### config.mk
export PLATFORM = asap7
export DESIGN_NAME = instr_fetch
export DESIGN_NICKNAME = d
export VERILOG_FILES = /design/src/rtl/fetch_pkg.sv /design/src/rtl/instr_fetch.sv
export SDC_FILE = /design/constraint.sdc
export NUM_CORES = 1
export LEC_CHECK = 0
export ABC_AREA = 1
export BUFFER_PORTS_ARGS = -buffer_cell BUFx4_ASAP7_75t_R
export CELL_PAD_IN_SITES_DETAIL_PLACEMENT = 0
export CELL_PAD_IN_SITES_GLOBAL_PLACEMENT = 1
export CORE_MARGIN = 1.2
export CORE_UTILIZATION = 45
export CORNER = TC
export DETAILED_ROUTE_END_ITERATION = 10
export PLACE_DENSITY_LB_ADDON = 0.25
export SKIP_CTS_REPAIR_TIMING = 1
export SLEW_MARGIN = 20
export SYNTH_ARGS = -nofsm -noshare
export SYNTH_HDL_FRONTEND = slang
export SYNTH_SLANG_ARGS = --single-unit
### constraint.sdc
# times in ps, capacitances in fF
create_clock -name clk -period 380 [get_ports clk]
set_input_delay 95 -clock clk [delete_from_list [all_inputs] [get_ports clk]]
set_output_delay 95 -clock clk [all_outputs]
set_load 2 [all_outputs]
### src/rtl/fetch_pkg.sv
// Shared types and constants for the instruction fetch stage.
package fetch_pkg;

  typedef enum logic [2:0] {
    IDLE,
    RD_OP,
    RD_A1,
    RD_A2,
    PRESENT,
    HALT
  } fetch_state_e;

  localparam logic [7:0] OP_HALT     = 8'h00;
  localparam int         FETCH_BYTES = 3;

endpackage

### src/rtl/instr_fetch.sv
// Instruction fetch: owns the PC, reads opcode + two argument bytes from a
// latency-1 byte memory, presents them to control and advances on op_done.
module instr_fetch
  import fetch_pkg::*;
#(
  parameter int ADDRW = 16,
  parameter int CNTW  = 32
) (
  input  logic             clk,
  input  logic             rst_n,
  input  logic             start,
  input  logic [ADDRW-1:0] start_addr,
  output logic [ADDRW-1:0] mem_addr,
  output logic             mem_en,
  input  logic [7:0]       mem_data,
  output logic [7:0]       op_code,
  output logic [7:0]       arg1,
  output logic [7:0]       arg2,
  input  logic [15:0]      offset,
  input  logic             op_done,
  output logic [ADDRW-1:0] pc,
  output logic             busy,
  output logic             halted,
  output logic [CNTW-1:0]  retired
);

  // Offset is sign-extended to at least the PC width before the add.
  localparam int EW = (ADDRW > 16) ? ADDRW : 16;

  fetch_state_e     state, state_nxt;
  logic [ADDRW-1:0] pc_q;
  logic [7:0]       ir, arg1_q, arg2_q;
  logic [CNTW-1:0]  retired_q;
  logic             present_first;
  logic [EW-1:0]    off_ext;
  logic             advance;

  assign off_ext = EW'($signed(offset));
  assign advance = (state == PRESENT) && op_done && !start;

  always_ff @(posedge clk or negedge rst_n) begin
    if (!rst_n) state <= IDLE;
    else        state <= state_nxt;
  end

  always_comb begin
    state_nxt = state;
    if (start) begin
      state_nxt = RD_OP;
    end else begin
      case (state)
        RD_OP:   state_nxt = RD_A1;
        RD_A1:   state_nxt = RD_A2;
        RD_A2:   state_nxt = (ir == OP_HALT) ? HALT : PRESENT;
        PRESENT: if (op_done) state_nxt = RD_OP;
        default: state_nxt = state;
      endcase
    end
  end

  always_comb begin
    mem_en   = 1'b0;
    mem_addr = pc_q;
    busy     = 1'b0;
    halted   = 1'b0;
    op_code  = OP_HALT;
    case (state)
      RD_OP: begin
        mem_en = 1'b1;
        busy   = 1'b1;
      end
      RD_A1: begin
        mem_en   = 1'b1;
        mem_addr = pc_q + ADDRW'(1);
        busy     = 1'b1;
      end
      RD_A2: begin
        mem_en   = 1'b1;
        mem_addr = pc_q + ADDRW'(FETCH_BYTES - 1);
        busy     = 1'b1;
      end
      PRESENT: begin
        busy = 1'b1;
        // Masked once op_done is seen so control never re-executes it.
        if (!op_done) op_code = ir;
      end
      HALT:    halted = 1'b1;
      default: ;
    endcase
  end

  always_ff @(posedge clk or negedge rst_n) begin
    if (!rst_n) begin
      pc_q          <= '0;
      ir            <= '0;
      arg1_q        <= '0;
      arg2_q        <= '0;
      retired_q     <= '0;
      present_first <= 1'b0;
    end else begin
      present_first <= (state == RD_A2) && (state_nxt == PRESENT);
      if (state == RD_A1) ir <= mem_data;
      if (state == RD_A2) arg1_q <= mem_data;
      if (present_first) arg2_q <= mem_data;
      if (start) begin
        pc_q      <= start_addr;
        retired_q <= '0;
      end else if (advance) begin
        pc_q <= ADDRW'(EW'(pc_q) + off_ext);
        if (retired_q != '1) retired_q <= retired_q + CNTW'(1);
      end
    end
  end

  // arg2's byte arrives in the first PRESENT cycle; bypass it so the value
  // seen by control is the same on every PRESENT cycle.
  assign arg2    = present_first ? mem_data : arg2_q;
  assign arg1    = arg1_q;
  assign pc      = pc_q;
  assign retired = retired_q;

endmodule

==> impl.org, run 1 <==
** Run status
- The flow ran to the end, but the final reports show violations.
- The checks that failed: setup timing.

** Final layout
- 0 antenna diodes ended up in the layout.
- Share of final-layout standard cells stronger than drive strength 1 :: around a third
- The library cell used most frequently in the layout, excluding fill and tap cells, is BUFx4_ASAP7_75t_R.
- Nets :: 1037
- Highest-count cells in the layout ignoring fill and taps :: BUFx4_ASAP7_75t_R, NOR2x1_ASAP7_75t_R, NAND2x1_ASAP7_75t_R
- Relative area change from synthesis to final layout :: 26.79%

** STA
- Setup-violating endpoint count in the final report :: 14
- Count of endpoints failing hold in the final timing report :: 0
- For the pin with the worst max-slew slack, the measured transition is about 230 ps.
- Setup repair after global routing missed its margin :: true
- The final count of pins violating max slew came to 0.
- Worst Hold Margin :: 45.52 ps
- Worst setup margin :: -30.30 ps
- Final critical-path share of the clock period :: 108.0%
- Final period demand of the worst path :: between 400 and 500 ps
- Headroom to the max-slew limit :: between 20% and 30%
- Timing-limited maximum frequency :: ~2400 MHz
- Worst clock skew :: about 5.4 ps

** Power and ir drop
- Cell internal pwr :: 561.0 uW
- In this run the power density over the cells is a little over 8000 nW/um^2.
- The analysis attributes to cell leakage a power of between 0.09 and 0.1 uW.
- Portion of total power attributed to combinational logic :: between 50% and 60%
- The worst-case IR drop observed on VDD is approximately 3 mV.
- Part of the total power dissipated in the clock network :: between 10% and 20%
- Switching component of the power :: between 300 and 400 uW
- Switching share of power :: 41.52%
- In this run, flip-flops and latches consume a little under a third of the power.

** Logic synthesis
- For this run, the number of Yosys warnings is 1.
- Register area share after synthesis :: a little under a third
- Synthesis produced a netlist whose cell count is 764.
- In this run, synthesis produced a sequential element count of 76.
- The synthesized netlist contains 33 unique library cells.
- Combined area of all synthesized cells :: between 90 and 100 sq um
- Each instance of the synthesized netlist takes up on average ~0.12 sq um.

** Die
- Effective utilization at floorplan :: between 40 and 50%
- In this run the core area contains between 50 and 60 standard-cell rows.
- Overall die area :: 283.8 sq um
- The die is around 17 um wide.
- Die Y :: around 17 um
- The total area inside the core boundary comes to roughly 200 sq um.
- In this run the count of I/O pins placed on the die edge is 135.

** Placed design
- After legalization and detailed placement, the total HPWL measured ~1700 um.
- RePlAce Congestion :: approximately 0.56
- Buffers placed on the I/O ports in this run total between 100 and 150.
- Prior to clock tree synthesis, the placed netlist has a worst setup slack of 26.14 ps.

** Worst setup path
- Path depth of the worst reg2reg path :: 11
- Reg-to-reg slack, setup :: 36 ps
- The worst setup path is launched from a flip-flop.
- Peak fanout along the critical path :: 3
- At the worst endpoint, the required time is around 290 ps.
- In this run the critical register-to-register path is launched from pc[1].
- Crit path launch :: state[1]
- Destination of the critical timing path :: mem_addr[10]
- Nature of the critical path endpoint :: output port
- CP Data Arrival Time :: about 320 ps
- Worst reg2reg path endpoint :: pc[8]
- Setup Crit Path Kind :: flip-flop to output port

** Run
- Reported max-cap violation count :: 0

** Detailed routing
- The count of nets left with antenna violations once routing finished came out at 0.
- For this block, the via count after detailed routing is approximately 7300.
- Post-DR wirelength/cell :: around 2 um
- For this run, design rule violations remaining after detail routing come to 0.
- For this block, the routed nets add up to ~2200 um of wire.
- In the routed layout, each cell is associated on average with a via count of 6.651.
- The first TritonRoute pass finished after 2 iterations.
- In this run, the number of DRC markers left after iteration 0 of detailed routing was about 100.

** Global routing
- For this run, global-route usage on M3 was measured as 18.94%.
- Grt peak-use layer :: M2
- Global routing used roughly 2.1% of the available M4 tracks.
- M2 layer usage reported by global route :: about 22%
- Global routing consumed, over all layers together, approximately a tenth of the routing resources.
- Congestion Overflow GR :: 0
- Pin count of the biggest net entering global routing :: 77
- The via count of the first global-routing pass was about 6600.
- The first global-routing pass estimated between 3000 and 4000 um of wire.

** Clock network
- Worst skew pair latency :: 67 ps
- Number of buffers on the longest clock path :: 2
- After clock tree synthesis, the clock-pin slew on the worst setup and hold paths is slightly below 30 ps.
- For this design, the sink count on the clock tree is 76.
- Master cell of the clock root buffer :: BUFx4_ASAP7_75t_R
- The H-tree was split into 3 levels.
- Clock tree from TritonCTS :: built
- Clock tree synthesis inserted a total of 9 buffers.

** Min path
- Class of the most critical hold timing path :: input port to asynchronous set/reset pin
==> cell families after synthesis <==
| kind of cell | count (synthesis) | synth area share, % |
|---|---|---|
| buf+inv | 140 | 7.870 |
| compound gates | 182 | 21.52 |
| other cells | 1 | 0.04657 |
| flops | 76 | 30.67 |
| simple gates | 317 | 31.65 |
| xor+xnor | 47 | 8.025 |
| fa+ha+maj | 1 | 0.2173 |
==> power by group through the flow <==
| stage | clock (uW) | combinational (uW) | sequential, uW |
|---|---|---|---|
| global route | 178 | 527 | 294 |
| floorplan | 0 | 342 | 292 |
| global placement | 0 | 483 | 298 |
| finish | 168 | 501 | 291 |
| CTS | 169 | 485 | 293 |
| detailed placement | 0 | 483 | 299 |
==> state kept, by name, indices dropped and copies added (netlist names) <==
| signal | cells |
|---|---|
| arg1 | 8 |
| arg2_q | 8 |
| ir | 8 |
| pc | 16 |
| present_first | 1 |
| retired | 32 |
| state | 3 |
==> stage by stage <==
| stage | setup TNS (ps) | util, % | cells | cell area, sq um | power, uW |
|---|---|---|---|---|---|
| detailed placement | 0 | 56.56 | 1076 | 114.1 | 782.0 |
| finish | -237.4 | 59.05 | 1101 | 119.1 | 959.5 |
| floorplan | 0 | - | 839 | 97.20 | 633.8 |
| global route | -402.1 | 59.05 | 1101 | 119.1 | 998.9 |
| CTS | -698.8 | 57.74 | 1092 | 116.5 | 947.5 |
| global placement | 0 | 56.56 | 1076 | 114.1 | 780.8 |
==> per-layer routing <==
layer	routed length (um)	vias to the layer above	part of all wire, %
M7	0	-	0
M6	0	0	0
M5	82	0	3.7
M4	173	79	7.8
M3	1101	374	50
M2	856	4052	39
M1	-	2818	-
==> worst min path at each step <==
stage,startpoint,to,depth (start not counted)
after floorplan,retired[4],retired[4],1
after global routing,start_addr[15],pc[15],3
after detailed placement,arg2_q[6],arg2_q[6],2
after CTS,start_addr[15],pc[15],3
final,rst_n,pc[15],1
after global placement,arg2_q[7],arg2_q[7],2
==> Yosys cell counts (all sizes together) <==
library cell  count  area [sq um]
AND2             32         2.799
AND3             31         2.712
AND4              7        0.7144
AND5              1        0.1166
AO21             37         3.237
AO22              4        0.5249
AO221             1        0.1458
AOI21            37         4.316
AOI211            1        0.1750
AOI22             4        0.5832
BUF              25         2.070
DFFASRHQN        76         28.81
FA                1        0.2041
INV             115         5.322
NAND2           103         9.069
NAND3            18         2.887
NOR2            105         9.302
NOR3              4        0.6415
OA21             18         1.837
OA22              1        0.1458
OAI21            78         9.098
OAI22             1        0.1458
OR2               1       0.08748
OR3               9        0.7873
OR4               6        0.6124
TIEHI             1       0.04374
XNOR2             9         1.443
XOR2             38         6.094
==> worst max-delay path, cell delays in order (launching register included) <==
cell and delay (ps):
DFFASRHQNx1_ASAP7_75t_R 66, INVx1_ASAP7_75t_R 20, NAND2x1_ASAP7_75t_R 14, AO21x2_ASAP7_75t_R 36
NOR2x2_ASAP7_75t_R 18, AND2x4_ASAP7_75t_R 22, AND3x1_ASAP7_75t_R 26, XOR2x2_ASAP7_75t_R 29
BUFx6f_ASAP7_75t_R 18
==> final cells by class <==
cell class | count | area [sq um]
fill | 1209 | 82.58
tap | 104 | 3.033
tie | 76 | 3.324
inverter | 115 | 5.424
multi-input combinational | 547 | 58.74
clock buffer | 10 | 1.123
sequential | 76 | 28.81
clock inverter | 6 | 1.268
timing repair buffer | 167 | 17.36
(Power assumes the default switching activity.)
==> inputs of run 2 (changes only) <==
--- a/config.mk
+++ b/config.mk
@@ -9,13 +9,14 @@
 export BUFFER_PORTS_ARGS = -buffer_cell BUFx4_ASAP7_75t_R
 export CELL_PAD_IN_SITES_DETAIL_PLACEMENT = 0
 export CELL_PAD_IN_SITES_GLOBAL_PLACEMENT = 1
+export CORE_ASPECT_RATIO = 0.6
 export CORE_MARGIN = 1.2
 export CORE_UTILIZATION = 45
 export CORNER = TC
 export DETAILED_ROUTE_END_ITERATION = 10
 export PLACE_DENSITY_LB_ADDON = 0.25
 export SKIP_CTS_REPAIR_TIMING = 1
-export SLEW_MARGIN = 20
+export SLEW_MARGIN = 30
 export SYNTH_ARGS = -nofsm -noshare
 export SYNTH_HDL_FRONTEND = slang
 export SYNTH_SLANG_ARGS = --single-unit
==> run 2 against run 1 <==
Against the previous run: the flow still finishes with violations (setup timing); clock skew is 0.93 ps lower; clock-buffer cell count increased by 2; cell count down 1.5%; fmax grew 0.45%; via count grew 3.3%; sequential share of layout area about the same; wire length rose by 9.0%; critical path type unchanged.
==> impl.org, run 2 (synthesized netlist as in run 1, its figures left out) <==
** Run status
- Result of the run :: finished with violations
- The final reports fail on setup timing.

** STA
- Setup repair after global routing could not meet its margin everywhere.
- Subtracting the final worst setup slack from the clock period gives between 400 and 500 ps.
- Pins Over Slew Limit :: 0
- Static timing analysis puts the maximum clock frequency at 2448 MHz.
- Count of endpoints failing hold in the final timing report :: 0
- Setup violations remaining at the end of the flow were counted as 22.
- Worst clock skew :: around 4.5 ps
- Setup slack on the critical path of the routed design comes to -28.45 ps.
- Measured against its own limit, the worst slew margin works out to about two thirds.
- For the pin with the worst max-slew slack, the measured transition is roughly 100 ps.
- Dividing the final minimum period by the clock period gives 107.5%.

** Worst setup path
- Startpoint class of the critical path :: flip-flop
- For the worst setup path, the data arrival time is between 300 and 400 ps.
- The number of buffers and inverters on the critical path is 2.
- Nature of the critical path endpoint :: output port
- Along the worst path, the maximum fanout reaches 3.
- For the worst setup path, the data required time is between 200 and 300 ps.
- CP delay by family, top :: simple AND/OR/NAND/NOR gates
- Crit path cell chain :: INVx1 > NAND2x1 > AO21x2 > NOR2x2 > AND2x4 > AND3x1 > XOR2x2 > BUFx6f
- Critical-path top delay cell :: DFFASRHQNx1_ASAP7_75t_R
- Setup Crit Path Kind :: flip-flop to output port
- In this design, the stage delay of the slowest critical-path cell is around 66 ps.

** Detailed routing
- M3 Wirelength :: roughly 930 um
- DRC violations left :: 0
- After detailed routing, the average wire length per cell comes to approximately 2.2 um.
- Number of vias in the routed layout :: 7566
- Detailed routing placed a total of 324 um of wire on M4.
- Drt total wl :: roughly 2400 um
- DR pass1 iterations :: 3
- For this block, the initial DRC count from the detailed router was 126.
- Remaining antenna violation count after routing :: 0
- In the routed layout, each cell is associated on average with a via count of 6.973.
- In the final routing, the length of wire on M2 measures between 1000 and 1500 um.

** Clock network
- After clock tree synthesis, the clock-pin slew on the worst setup and hold paths is between 20 and 25 ps.
- Number of H-tree branching levels :: 3
- Clock tree from TritonCTS :: built
- In this run the deepest clock path goes through 2 buffers.
- TritonCTS created 9 clock buffers.
- Worst skew pair latency :: between 60 and 70 ps
- The tree built by TritonCTS fans out to 76 sinks.
- Clock tree synthesis selected as its root buffer the cell BUFx4_ASAP7_75t_R.

** Die
- Total number of placement rows :: 40
- Width of the chip :: 21.05 um
- Effective utilization at floorplan :: between 40% and 50%
- Core region area :: between 200 and 250 sq um
- From bottom edge to top edge, the die measures 13.59 um.
- Overall die area :: around 290 sq um
- around 140 I/O pins were placed.

** Final layout
- Nets :: approximately 1000
- After routing the design area is 118.9 sq um.
- For this run, the number of standard cells in the final layout without fillers is roughly 1100.
- The library cell used most frequently in the layout, excluding fill and tap cells, is BUFx4_ASAP7_75t_R.
- Relative area change from synthesis to final layout :: 26.59%
- Share of final-layout standard cells stronger than drive strength 1 :: between 30% and 40%
- Highest-count cells in the layout ignoring fill and taps :: BUFx4_ASAP7_75t_R, NOR2x1_ASAP7_75t_R, NAND2x1_ASAP7_75t_R
- Ant. Diodes :: 0
- The register with the most flip-flops in the layout has 32 of them.

** Global routing
- For this run, the total global-route usage over all layers was measured as around 10%.
- Global-route wire length before repair :: approximately 3600 um
- Entering global routing, the biggest net connects 77 pins.
- Congestion Overflow GR :: 0
- The via count of the first global-routing pass was approximately 6500.

** Run
- Reported max-cap violation count :: 0

** Placed design
- RePlAce Congestion :: between 0.5 and 0.6
- The count of buffers added on input and output ports is 134.
- In this run the cell area measured after placement is ~110 sq um.
- In this run, placement finished with an instance count of 1054.
- Detailed placement finished with a half-perimeter wire length of 1881 um.
- Prior to clock tree synthesis, the placed netlist has a worst setup slack of between 20 and 30 ps.

** Min path
- The tightest min-delay check is of the input port to asynchronous set/reset pin type.

** Power and ir drop
- Power comes to 964.9 uW.
- Static leakage :: 0.09456 uW
- Maximum vdd ir drop :: 2.390 mV
- Dividing total power by cell area gives a power density of between 8000 and 9000 nW/um^2.
## run 2: per-stage QoR
step	hold slack [ps]	TNS [ps]	utilization [%]
after detailed placement	65.44	0	56.59
after CTS	50.14	-668.5	57.40
after global routing	15.63	-526.7	59.27
after floorplan	64.07	0	-
after global placement	64.81	0	56.59
final	21.47	-253.2	59.27
## run 2: worst reg2reg max path: cells and delay by family, from the launching register on
kind | cells | stage delay, ps
AO/OA/AOI/OAI | 2 | 38
flip-flops | 1 | 86
buffers and inverters | 1 | 48
AND/OR/NAND/NOR | 4 | 149
## run 2: final cells by class
class | count | area (sq um)
clock buffers | 12 | 1.371
clock inverters | 3 | 0.2479
fillers | 1236 | 81.72
inverters | 115 | 5.395
multi-input cells | 547 | 58.80
flip-flops and latches | 76 | 28.81
well taps | 80 | 2.333
tie cells | 76 | 3.324
repair buffers | 176 | 18.62
## run 2: power by group
group | total (uW) | switching [uW] | internal [uW]
Clock | 158 | 88.9 | 68.7
Combinational | 513 | 259 | 253
Sequential | 294 | 45.1 | 249
Total | 965 | 393 | 571
## run 2: per-layer routing
layer / global-route usage, % / part of all wire, % / vias to the layer above
M6: 0 / 0 / 0
M3: 15.73 / 38 / 481
M5: 2.404 / 3.1 / 0
M2: 27.76 / 45 / 4164
M1: - / - / 2835
M4: 5.241 / 13 / 86
M7: 0 / 0 / -
## run 2: path summary, 6_finish.rpt
| kind | slack, ps | cells past startpoint | endpoint | startpoint |
|---|---|---|---|---|
| setup / recovery | -28 | 8 | mem_addr[10] | state[1] |
| max in group asynchronous | 264 | 3 | pc[6] | rst_n |
| hold / removal | 21 | 1 | arg2_q[7] | rst_n |
| hold reg to reg | 64 | 2 | arg2_q[1] | arg2_q[1] |
| setup reg to reg | 39 | 7 | retired[26] | retired[0] |
| min in group clk | 52 | 3 | pc[11] | start_addr[11] |
